$ cat src/rtl/mips_ctrl_pkg.sv
// Shared definitions for the multicycle MIPS control path: opcodes, ALU and
// ALUSrcB selector codes, FSM state encoding and the aggregated control word.
package mips_ctrl_pkg;

  localparam int unsigned OP_W     = 6;
  localparam int unsigned STATE_W  = 4;
  localparam int unsigned ALU_OP_W = 3;
  localparam int unsigned SRCB_W   = 2;

  // Primary opcodes (IR[31:26])
  localparam logic [OP_W-1:0] OP_RTYPE = 6'h00;
  localparam logic [OP_W-1:0] OP_LW    = 6'h23;
  localparam logic [OP_W-1:0] OP_SW    = 6'h2B;
  localparam logic [OP_W-1:0] OP_BEQ   = 6'h04;
  localparam logic [OP_W-1:0] OP_ADDI  = 6'h08;
  localparam logic [OP_W-1:0] OP_SLTI  = 6'h0A;

  // ALU operation select
  localparam logic [ALU_OP_W-1:0] ALU_ADD   = 3'b000;
  localparam logic [ALU_OP_W-1:0] ALU_SUB   = 3'b001;
  localparam logic [ALU_OP_W-1:0] ALU_FUNCT = 3'b010;
  localparam logic [ALU_OP_W-1:0] ALU_ADDI  = 3'b011;
  localparam logic [ALU_OP_W-1:0] ALU_SLTI  = 3'b100;

  // ALU B operand select
  localparam logic [SRCB_W-1:0] SRCB_B       = 2'b00;
  localparam logic [SRCB_W-1:0] SRCB_FOUR    = 2'b01;
  localparam logic [SRCB_W-1:0] SRCB_IMM     = 2'b10;
  localparam logic [SRCB_W-1:0] SRCB_IMM_SH2 = 2'b11;

  // FSM state encoding; codes 12..15 are unreachable and recover to FETCH
  typedef enum logic [STATE_W-1:0] {
    S_RST      = 4'd0,
    S_FETCH    = 4'd1,
    S_DECODE   = 4'd2,
    S_MEM_ADDR = 4'd3,
    S_MEM_RD   = 4'd4,
    S_WB_MEM   = 4'd5,
    S_MEM_WR   = 4'd6,
    S_EXEC_R   = 4'd7,
    S_WB_R     = 4'd8,
    S_EXEC_I   = 4'd9,
    S_BRANCH   = 4'd10,
    S_WB_I     = 4'd11
  } state_t;

  // Aggregated datapath control word driven each cycle
  typedef struct packed {
    logic                pc_write;
    logic                pc_write_cond;
    logic                pc_source;
    logic                iord;
    logic                mem_read;
    logic                mem_write;
    logic                ir_write;
    logic                mdr_write;
    logic                reg_dst;
    logic                mem_to_reg;
    logic                reg_write;
    logic                alu_src_a;
    logic [SRCB_W-1:0]   alu_src_b;
    logic [ALU_OP_W-1:0] alu_op;
    logic                instr_done;
    logic                illegal;
    logic                bus_err;
  } ctrl_t;

endpackage

$ cat src/rtl/mem_wait_timer.sv
// Memory wait counter with timeout detection.
//  clk_i, rst_i : clock, async active-low reset
//  clear        : zero the counter (state entry / timeout)
//  enable       : current state is waiting on the memory port
//  ready        : memory completes this cycle
//  timeout_c    : combinational, counter reached MEM_TIMEOUT with ready low
module mem_wait_timer #(
  parameter int unsigned MEM_TIMEOUT = 16,
  parameter int unsigned CNT_W       = 5
) (
  input  logic clk_i,
  input  logic rst_i,
  input  logic clear,
  input  logic enable,
  input  logic ready,
  output logic timeout_c
);

  localparam logic [CNT_W-1:0] LIMIT   = CNT_W'(MEM_TIMEOUT);
  localparam logic [CNT_W-1:0] CNT_MAX = '1;
  localparam bit               TO_EN   = (MEM_TIMEOUT != 0);

  logic [CNT_W-1:0] cnt;
  logic             wait_c;

  assign wait_c    = enable && !ready;
  assign timeout_c = TO_EN && wait_c && (cnt == LIMIT);

  // Counts stalled cycles; saturates so an unbounded wait never wraps
  always_ff @(posedge clk_i or negedge rst_i) begin
    if (!rst_i) begin
      cnt <= '0;
    end else if (clear) begin
      cnt <= '0;
    end else if (wait_c && (cnt != CNT_MAX)) begin
      cnt <= cnt + CNT_W'(1);
    end
  end

endmodule

$ cat src/rtl/multicycle_ctrl.sv
// Multicycle MIPS control FSM. Sequences a shared datapath through
// FETCH/DECODE/EXEC/MEM/WB for R-type, lw, sw, beq, addi and slti, waiting on
// a memory ready handshake with timeout and flagging illegal opcodes.
//  clk_i, rst_i        : clock, async active-low reset
//  instr_op_i          : IR[31:26], valid from DECODE onward
//  mem_ready_i         : memory completes current access
//  zero_i              : ALU zero flag (gated with PCWriteCond_o in datapath)
//  PCWrite_o .. ALU_op_o : datapath controls (combinational from state)
//  instr_done_o        : pulse on the last cycle of each instruction
//  illegal_o           : pulse on unknown opcode in DECODE
//  bus_err_o           : pulse on memory access timeout
//  state_o             : current state code
module multicycle_ctrl
  import mips_ctrl_pkg::*;
#(
  parameter int unsigned MEM_TIMEOUT = 16,
  parameter int unsigned CNT_W       = 5
) (
  input  logic                clk_i,
  input  logic                rst_i,
  input  logic [OP_W-1:0]     instr_op_i,
  input  logic                mem_ready_i,
  input  logic                zero_i,
  output logic                PCWrite_o,
  output logic                PCWriteCond_o,
  output logic                PCSource_o,
  output logic                IorD_o,
  output logic                MemRead_o,
  output logic                MemWrite_o,
  output logic                IRWrite_o,
  output logic                MDRWrite_o,
  output logic                RegDst_o,
  output logic                MemtoReg_o,
  output logic                RegWrite_o,
  output logic                ALUSrcA_o,
  output logic [SRCB_W-1:0]   ALUSrcB_o,
  output logic [ALU_OP_W-1:0] ALU_op_o,
  output logic                instr_done_o,
  output logic                illegal_o,
  output logic                bus_err_o,
  output logic [STATE_W-1:0]  state_o
);

  state_t state_q;
  state_t state_d;
  ctrl_t  ctrl;
  logic   tmr_enable;
  logic   tmr_clear;
  logic   mem_timeout;
  logic   unused_zero;

  // The branch decision is taken in the datapath from PCWriteCond_o & zero_i
  assign unused_zero = zero_i;

  // Only the memory-access states observe mem_ready_i
  assign tmr_enable = (state_q == S_FETCH) || (state_q == S_MEM_RD) ||
                      (state_q == S_MEM_WR);
  // Restart the count on every state change and on a FETCH retry
  assign tmr_clear  = (state_d != state_q) || mem_timeout;

  mem_wait_timer #(
    .MEM_TIMEOUT (MEM_TIMEOUT),
    .CNT_W       (CNT_W)
  ) u_timer (
    .clk_i     (clk_i),
    .rst_i     (rst_i),
    .clear     (tmr_clear),
    .enable    (tmr_enable),
    .ready     (mem_ready_i),
    .timeout_c (mem_timeout)
  );

  // State register
  always_ff @(posedge clk_i or negedge rst_i) begin
    if (!rst_i) begin
      state_q <= S_RST;
    end else begin
      state_q <= state_d;
    end
  end

  // Next state and control word
  always_comb begin
    state_d = state_q;
    ctrl    = '0;
    case (state_q)
      S_RST: begin
        state_d = S_FETCH;
      end
      S_FETCH: begin
        ctrl.alu_src_b = SRCB_FOUR;
        ctrl.alu_op    = ALU_ADD;
        ctrl.mem_read  = !mem_timeout;
        if (mem_ready_i) begin
          ctrl.ir_write = 1'b1;
          ctrl.pc_write = 1'b1;
          state_d       = S_DECODE;
        end else if (mem_timeout) begin
          // Retry the same PC; nothing was written
          ctrl.bus_err = 1'b1;
          state_d      = S_FETCH;
        end
      end
      S_DECODE: begin
        ctrl.alu_src_b = SRCB_IMM_SH2;
        ctrl.alu_op    = ALU_ADD;
        case (instr_op_i)
          OP_RTYPE:        state_d = S_EXEC_R;
          OP_LW, OP_SW:    state_d = S_MEM_ADDR;
          OP_BEQ:          state_d = S_BRANCH;
          OP_ADDI, OP_SLTI: state_d = S_EXEC_I;
          default: begin
            ctrl.illegal = 1'b1;
            state_d      = S_FETCH;
          end
        endcase
      end
      S_EXEC_R: begin
        ctrl.alu_src_a = 1'b1;
        ctrl.alu_src_b = SRCB_B;
        ctrl.alu_op    = ALU_FUNCT;
        state_d        = S_WB_R;
      end
      S_WB_R: begin
        ctrl.reg_dst    = 1'b1;
        ctrl.reg_write  = 1'b1;
        ctrl.instr_done = 1'b1;
        state_d         = S_FETCH;
      end
      S_EXEC_I: begin
        ctrl.alu_src_a = 1'b1;
        ctrl.alu_src_b = SRCB_IMM;
        ctrl.alu_op    = (instr_op_i == OP_SLTI) ? ALU_SLTI : ALU_ADDI;
        state_d        = S_WB_I;
      end
      S_WB_I: begin
        ctrl.reg_write  = 1'b1;
        ctrl.instr_done = 1'b1;
        state_d         = S_FETCH;
      end
      S_MEM_ADDR: begin
        ctrl.alu_src_a = 1'b1;
        ctrl.alu_src_b = SRCB_IMM;
        ctrl.alu_op    = ALU_ADD;
        if (instr_op_i == OP_LW) begin
          state_d = S_MEM_RD;
        end else if (instr_op_i == OP_SW) begin
          state_d = S_MEM_WR;
        end else begin
          state_d = S_FETCH;
        end
      end
      S_MEM_RD: begin
        ctrl.iord     = 1'b1;
        ctrl.mem_read = !mem_timeout;
        if (mem_ready_i) begin
          ctrl.mdr_write = 1'b1;
          state_d        = S_WB_MEM;
        end else if (mem_timeout) begin
          ctrl.bus_err = 1'b1;
          state_d      = S_FETCH;
        end
      end
      S_WB_MEM: begin
        ctrl.mem_to_reg = 1'b1;
        ctrl.reg_write  = 1'b1;
        ctrl.instr_done = 1'b1;
        state_d         = S_FETCH;
      end
      S_MEM_WR: begin
        ctrl.iord      = 1'b1;
        ctrl.mem_write = !mem_timeout;
        if (mem_ready_i) begin
          ctrl.instr_done = 1'b1;
          state_d         = S_FETCH;
        end else if (mem_timeout) begin
          ctrl.bus_err = 1'b1;
          state_d      = S_FETCH;
        end
      end
      S_BRANCH: begin
        ctrl.alu_src_a     = 1'b1;
        ctrl.alu_src_b     = SRCB_B;
        ctrl.alu_op        = ALU_SUB;
        ctrl.pc_write_cond = 1'b1;
        ctrl.pc_source     = 1'b1;
        ctrl.instr_done    = 1'b1;
        state_d            = S_FETCH;
      end
      default: begin
        state_d = S_FETCH;
      end
    endcase
  end

  assign PCWrite_o     = ctrl.pc_write;
  assign PCWriteCond_o = ctrl.pc_write_cond;
  assign PCSource_o    = ctrl.pc_source;
  assign IorD_o        = ctrl.iord;
  assign MemRead_o     = ctrl.mem_read;
  assign MemWrite_o    = ctrl.mem_write;
  assign IRWrite_o     = ctrl.ir_write;
  assign MDRWrite_o    = ctrl.mdr_write;
  assign RegDst_o      = ctrl.reg_dst;
  assign MemtoReg_o    = ctrl.mem_to_reg;
  assign RegWrite_o    = ctrl.reg_write;
  assign ALUSrcA_o     = ctrl.alu_src_a;
  assign ALUSrcB_o     = ctrl.alu_src_b;
  assign ALU_op_o      = ctrl.alu_op;
  assign instr_done_o  = ctrl.instr_done;
  assign illegal_o     = ctrl.illegal;
  assign bus_err_o     = ctrl.bus_err;
  assign state_o       = state_q;

endmodule

$ cat config.mk
export PLATFORM = asap7
export DESIGN_NAME = multicycle_ctrl
export DESIGN_NICKNAME = d
export VERILOG_FILES = /design/src/rtl/mips_ctrl_pkg.sv /design/src/rtl/mem_wait_timer.sv /design/src/rtl/multicycle_ctrl.sv
export SDC_FILE = /design/constraint.sdc
export NUM_CORES = 1
export LEC_CHECK = 0
export BUFFER_PORTS_ARGS = -buffer_cell BUFx2_ASAP7_75t_R
export CAP_MARGIN = 5
export CORE_MARGIN = 1
export CORE_UTILIZATION = 50
export CORNER = TC
export CTS_BUF_LIST = BUFx16f_ASAP7_75t_R
export DETAILED_ROUTE_END_ITERATION = 12
export GPL_TIMING_DRIVEN = 0
export PLACE_DENSITY = 0.78
export SYNTH_ARGS = -nofsm -noshare
export SYNTH_HDL_FRONTEND = slang
export SYNTH_SLANG_ARGS = --single-unit
$ cat constraint.sdc
# times in ps, capacitances in fF
create_clock -name clk_i -period 670 [get_ports clk_i]
set_clock_uncertainty 20 [all_clocks]
set_input_delay 0 -clock clk_i [delete_from_list [all_inputs] [get_ports clk_i]]
set_output_delay 0 -clock clk_i [all_outputs]
set_load 2 [all_outputs]
======== Word-level counts from Yosys, hierarchy flattened ========
Index checks and enable logic that the tools add are counted.
cells by class
  $add $sub $neg .......................... 1
  equal/unequal tests ..................... 19
  multiplexer cells ....................... 29
  reduce and logical (&&, ||, !) cells .... 19
operator list
  operator             number
  $pmux 5 s6           1
  $pmux 4 s7           1
  $mux 4               5
  $eq 4x3->1 const B   4
  $eq 4x4->1 const B   4
  $pmux 4 s4           1
  $mux 1               15
  $eq 6x4->1 const B   2
  $eq 6x6->1 const B   2
  $mux 5               2
  $eq 4x2->1 const B   2
  $reduce_or 2->1      4
  $reduce_or 4->1      2
  $eq 6x3->1 const B   1
  $logic_not 6->1      1
  $mux 3               2
  $reduce_or 3->1      2
  $reduce_or 6->1      1
  $add 5x1->5 const B  1
  $eq 5x5->1 const B   1
  $ne 5x5->1 const B   1
  $eq 4x1->1 const B   1
  $ne 4x4->1           1
  $logic_and 1x1->1    3
  other kinds (5)      8
word-level totals
  flip-flop bits (word level) ............. 9
  output and inout port bits .............. 24
  word-level logic and storage cells ...... 70

======== Longest topological paths before layout ========
  word-level depth ........................ 11
  mapped depth ............................ 8
  gate-level depth less buffers ........... 7

======== Modules after synthesis ========
A second synthesis with hierarchy kept.
unflattened totals
  cell total of the unflattened synthesis .. 125
  area, all modules ....................... 13.924 µm²
modules (own cells, without submodules)
  module           times used  cells an instance  area an instance (µm²)
  multicycle_ctrl  1           93                 9.506
  mem_wait_timer   1           32                 4.418

======== Worst setup path before layout ========
OpenSTA, ideal clock, no wires.
  path kind ............................... flip-flop to flip-flop
  from .................................... register u_timer.cnt[0]
  to ...................................... register u_timer.cnt[1]
  library setup time ...................... 21.8 ps
  arrival time ............................ 265.4 ps
  required time ........................... 628.2 ps
  slack ................................... 362.7 ps
  stages on the path, launching flop included .. 7
  clock period less this slack ............ 307.3 ps
  cells stage by stage .................... DFFASRHQNx1 -> NAND2x1 -> OR4x1 -> AO32x1 -> OR3x2 -> XNOR2x1 -> AND4x2
on the way
  word-level cells in the longest chain between the ends .. 8
ends and longest elaborated chain
  what                                                line                                                                   text
  start, declared                                     mem_wait_timer.sv:23                                                   logic [CNT_W-1:0] cnt;
  start signal, assigned                              mem_wait_timer.sv:36                                                   cnt <= cnt + CNT_W'(1);
  $eq 5x5->1 *                                        mem_wait_timer.sv:27                                                   assign timeout_c = TO_EN && wait_c && (cnt == LIMIT);
  $logic_and 1x1->1 *                                 mem_wait_timer.sv:27
  $mux 4 *                                            multicycle_ctrl.sv:98, multicycle_ctrl.sv:159, multicycle_ctrl.sv:176
  $mux 4 (on tied branches)                           multicycle_ctrl.sv:173, multicycle_ctrl.sv:94, multicycle_ctrl.sv:156
  $pmux 4 s7 *                                        multicycle_ctrl.sv:86                                                  case (state_q)
  named net state_d[2]                                multicycle_ctrl.sv:45                                                  state_t state_d;
  $ne 4x4->1 *                                        multicycle_ctrl.sv:59                                                  assign tmr_clear = (state_d != state_q) || mem_timeout;
  $logic_or 1x1->1 *                                  multicycle_ctrl.sv:59
  $mux 5 / $reduce_bool 2->1 (equally long branches)  n/a
Mark *: on every way through the listed nets, which the timed path passes. The rest lies on a longest branch. The select of a mux whose other input is x is not followed.
A chain may end at the register's enable or synchronous reset.

======== Worst setup path after layout ========
Ends and elaborated chain as after synthesis.

==> summary.md <==
| Metric | Value |
|---|---|
| Status | `finished, final reports clean` |
| Netlist cell types | `35` |
| Synthesized cell area | `15.3 um2` |
| Power, Total | `around 0.14 mW` |
| Worst-Skew Late Latency | `between 30 and 40 ps` |
| Required time of the critical path | `665 ps` |
| CTS H-tree depth | `1` |
| Post-CTS Setup Repair Bufs | `0` |
| TritonCTS clock tree | `built` |
| Fin crit period | `approximately 320 ps` |
| Final Setup Violations | `0` |
| GP Congestion | `0.514` |
| Max_slew headroom | `around four fifths` |
| Synth Warn # | `1` |
| First-pass GRT wire length | `~580 um` |
| Sink Count | `9` |
| I/O Buffers | `32` |
| Full die area | `roughly 57 um2` |
| Synth area leader | `DFFASRHQNx1` |
| Initial Util | `51.9%` |
| Power Density | `~7000 mW/mm2` |
| Synthesis-stage register bit count | `9` |
| Tcrit/Tclk final | `about half` |
| Most frequent cells in the layout | `BUFx2 (42), AND3x1 (11), AO21x1 (10)` |
| Critical path class | `register to register` |
| Worst hold path stage count | `4` |
| HPWL after DPL | `around 270 um` |
| Maximum number of pins on one net before global-route repair | `11` |
| Lkg Pwr | `18.7 nW` |
| Max frequency | `between 3000 and 4000 MHz` |
| Diode count | `0` |
| Crit. End Element | `register` |
| Final non-filler cell total | `about 220` |
| Core area | `approximately 30 um2` |
| Mean Syn Cell Area | `0.119 um2` |
| Die W | `about 7.5 um` |
| Final Max Tran Viols | `0` |
| Inserted Clock Buffers | `3` |
| Maximum vdd drop | `about 3 mV` |
| Drt wl/cell | `between 1.5 and 2 um` |
| R2R depth | `6` |
| WP data arrival | `319 ps` |
| Dpl cells | `around 210` |
| Grt total ovfl | `0` |
| Drt total wl | `around 330 um` |
| Cell area after layout | `20.4 um2` |
| Most common cell after layout, fill and taps aside | `BUFx2` |
| Measured slew at the worst slew-check pin | `62.0 ps` |
| Syn Inst Count | `between 100 and 150` |
| Longest Clk Path Bufs | `2` |
| Vias in the first global route | `1,303` |
| Unrepaired setup endpoints after global routing | `no` |
| Top FF cell, synth | `DFFASRHQNx1` |
| Sequential fraction of the synthesis area | `~22%` |
| DRC viols | `0` |
| Top cell type's share of synthesized area | `between 20% and 30%` |
| Final #Nets | `187` |
| Share of cells above drive strength 1 | `about half` |
| DR vias/cell | `~6.3` |
| Setup TNS | `0 ps` |
| Tightest Hold Check Type | `input pin to register` |
| Root buffer cell | `BUFx16f` |
| Final-report hold violation count | `0` |
| IO Count | `34` |
| Area grow syn2layout | `33.7%` |
| First-pass DRT Iterations | `2` |
| FFs w/ async S/R, synth | `100%` |
| Placed Instance Area | `19.1 um2` |
| Initial DRC Count | `18` |
| Crit path max fanout | `5` |
| Die Ht | `~7.5 um` |
| R2r setup slk | `~350 ps` |
| Row cnt | `20` |
| Hold slack | `4.08 ps` |
| Post_cts resized | `0` |
| Max-Cap Viols | `0` |
| Vias | `between 1,000 and 1,500` |
| Setup crit start kind | `register` |
| Top cells by area, synth | `DFFASRHQNx1 (22%), AND3x1 (6.3%), AO21x1 (5.7%)` |
| Routed Antenna Nets | `0` |
| Tot GR Track Use | `between 7 and 8%` |
| Clk pin slew, worst setup/hold paths | `approximately 7.5 ps` |
## metal layers
| metal | vias up | wire (um) | global-route usage, % | part of all wire (%) |
|---|---|---|---|---|
| M1 | 547 | - | - | - |
| M2 | 702 | 127 | 16.8 | 38 |
| M3 | 84 | 164 | 15.2 | 49 |
| M4 | 18 | 31 | 2.80 | 9.3 |
| M5 | 0 | 10 | 1.91 | 3.0 |
| M6 | 0 | 0 | 0 | 0 |
| M7 | - | 0 | 0 | 0 |
## cells by family after synthesis
family	synth area share, %
simple gates	39.5
flops	22.3
compound gates	21.6
xor+xnor	6.39
other cells	0.286
buf+inv	9.91
## sequential cells by signal, summed over array words and instances, names as in the netlist
signal	count
state_o	4
u_timer.cnt	5
## report_power, final
part / switching, mW / internal [mW]
combinational: 0.0434 / 0.0393
sequential: 0.00306 / 0.0149
clock: 0.00790 / 0.0311
total: 0.0543 / 0.0853
## cell usage after synthesis (2+ instances only)
master       count
INVx1            8
NOR2x1           6
INVx4            2
XNOR2x2          4
OR3x1            6
AO21x1          10
BUFx2            6
INVx2            3
NAND2x1          6
OR4x1            5
AND2x2           7
DFFASRHQNx1      9
OAI21x1          2
AND4x1           7
NAND3x1          2
AND4x2           5
AOI211x1         2
AND3x1          11
OA211x2          3
BUFx6f           2
OA21x2           7
OR2x2            2
## worst max-delay path: stages, from the launching register on
cell,delay (ps)
DFFASRHQNx1,76
NAND2x1,14
OR4x1,53
AO32x1,38
OR3x2,39
XNOR2x1,24
AND4x2,39
## stage by stage
stage,worst slack [ps],utilization (%)
after CTS,348,69.4
after global routing,337,69.4
final,346,69.4
after floorplan,363,-
after detailed placement,348,65.0
after global placement,349,65.0
## cell type report
| type | count | area [um2] |
|---|---|---|
| plain buffers | 9 | 0.816 |
| clock buffers | 3 | 0.962 |
| clock inverters | 1 | 0.0437 |
| fillers | 166 | 9.01 |
| inverters | 13 | 0.700 |
| multi-input cells | 96 | 10.3 |
| flip-flops and latches | 9 | 3.41 |
| well taps | 40 | 1.17 |
| tie cells | 9 | 0.394 |
| repair buffers | 36 | 2.62 |
## timing repair
| item | in CTS | in global routing |
|---|---|---|
| endpoints found under the hold margin | 9 | 0 |
| hold buffers | 4 | 0 |
| endpoints found under the setup margin | 0 | 0 |
## worst paths after layout
kind                                   to           start
max in group asynchronous      state_o[0]           rst_i
min                            state_o[3]   instr_op_i[0]
max                        u_timer.cnt[1]  u_timer.cnt[0]
min in group asynchronous      state_o[3]           rst_i
max reg2reg                u_timer.cnt[1]  u_timer.cnt[0]
min reg2reg                u_timer.cnt[4]  u_timer.cnt[4]
Note: power is estimated with default switching activity, not from simulation.
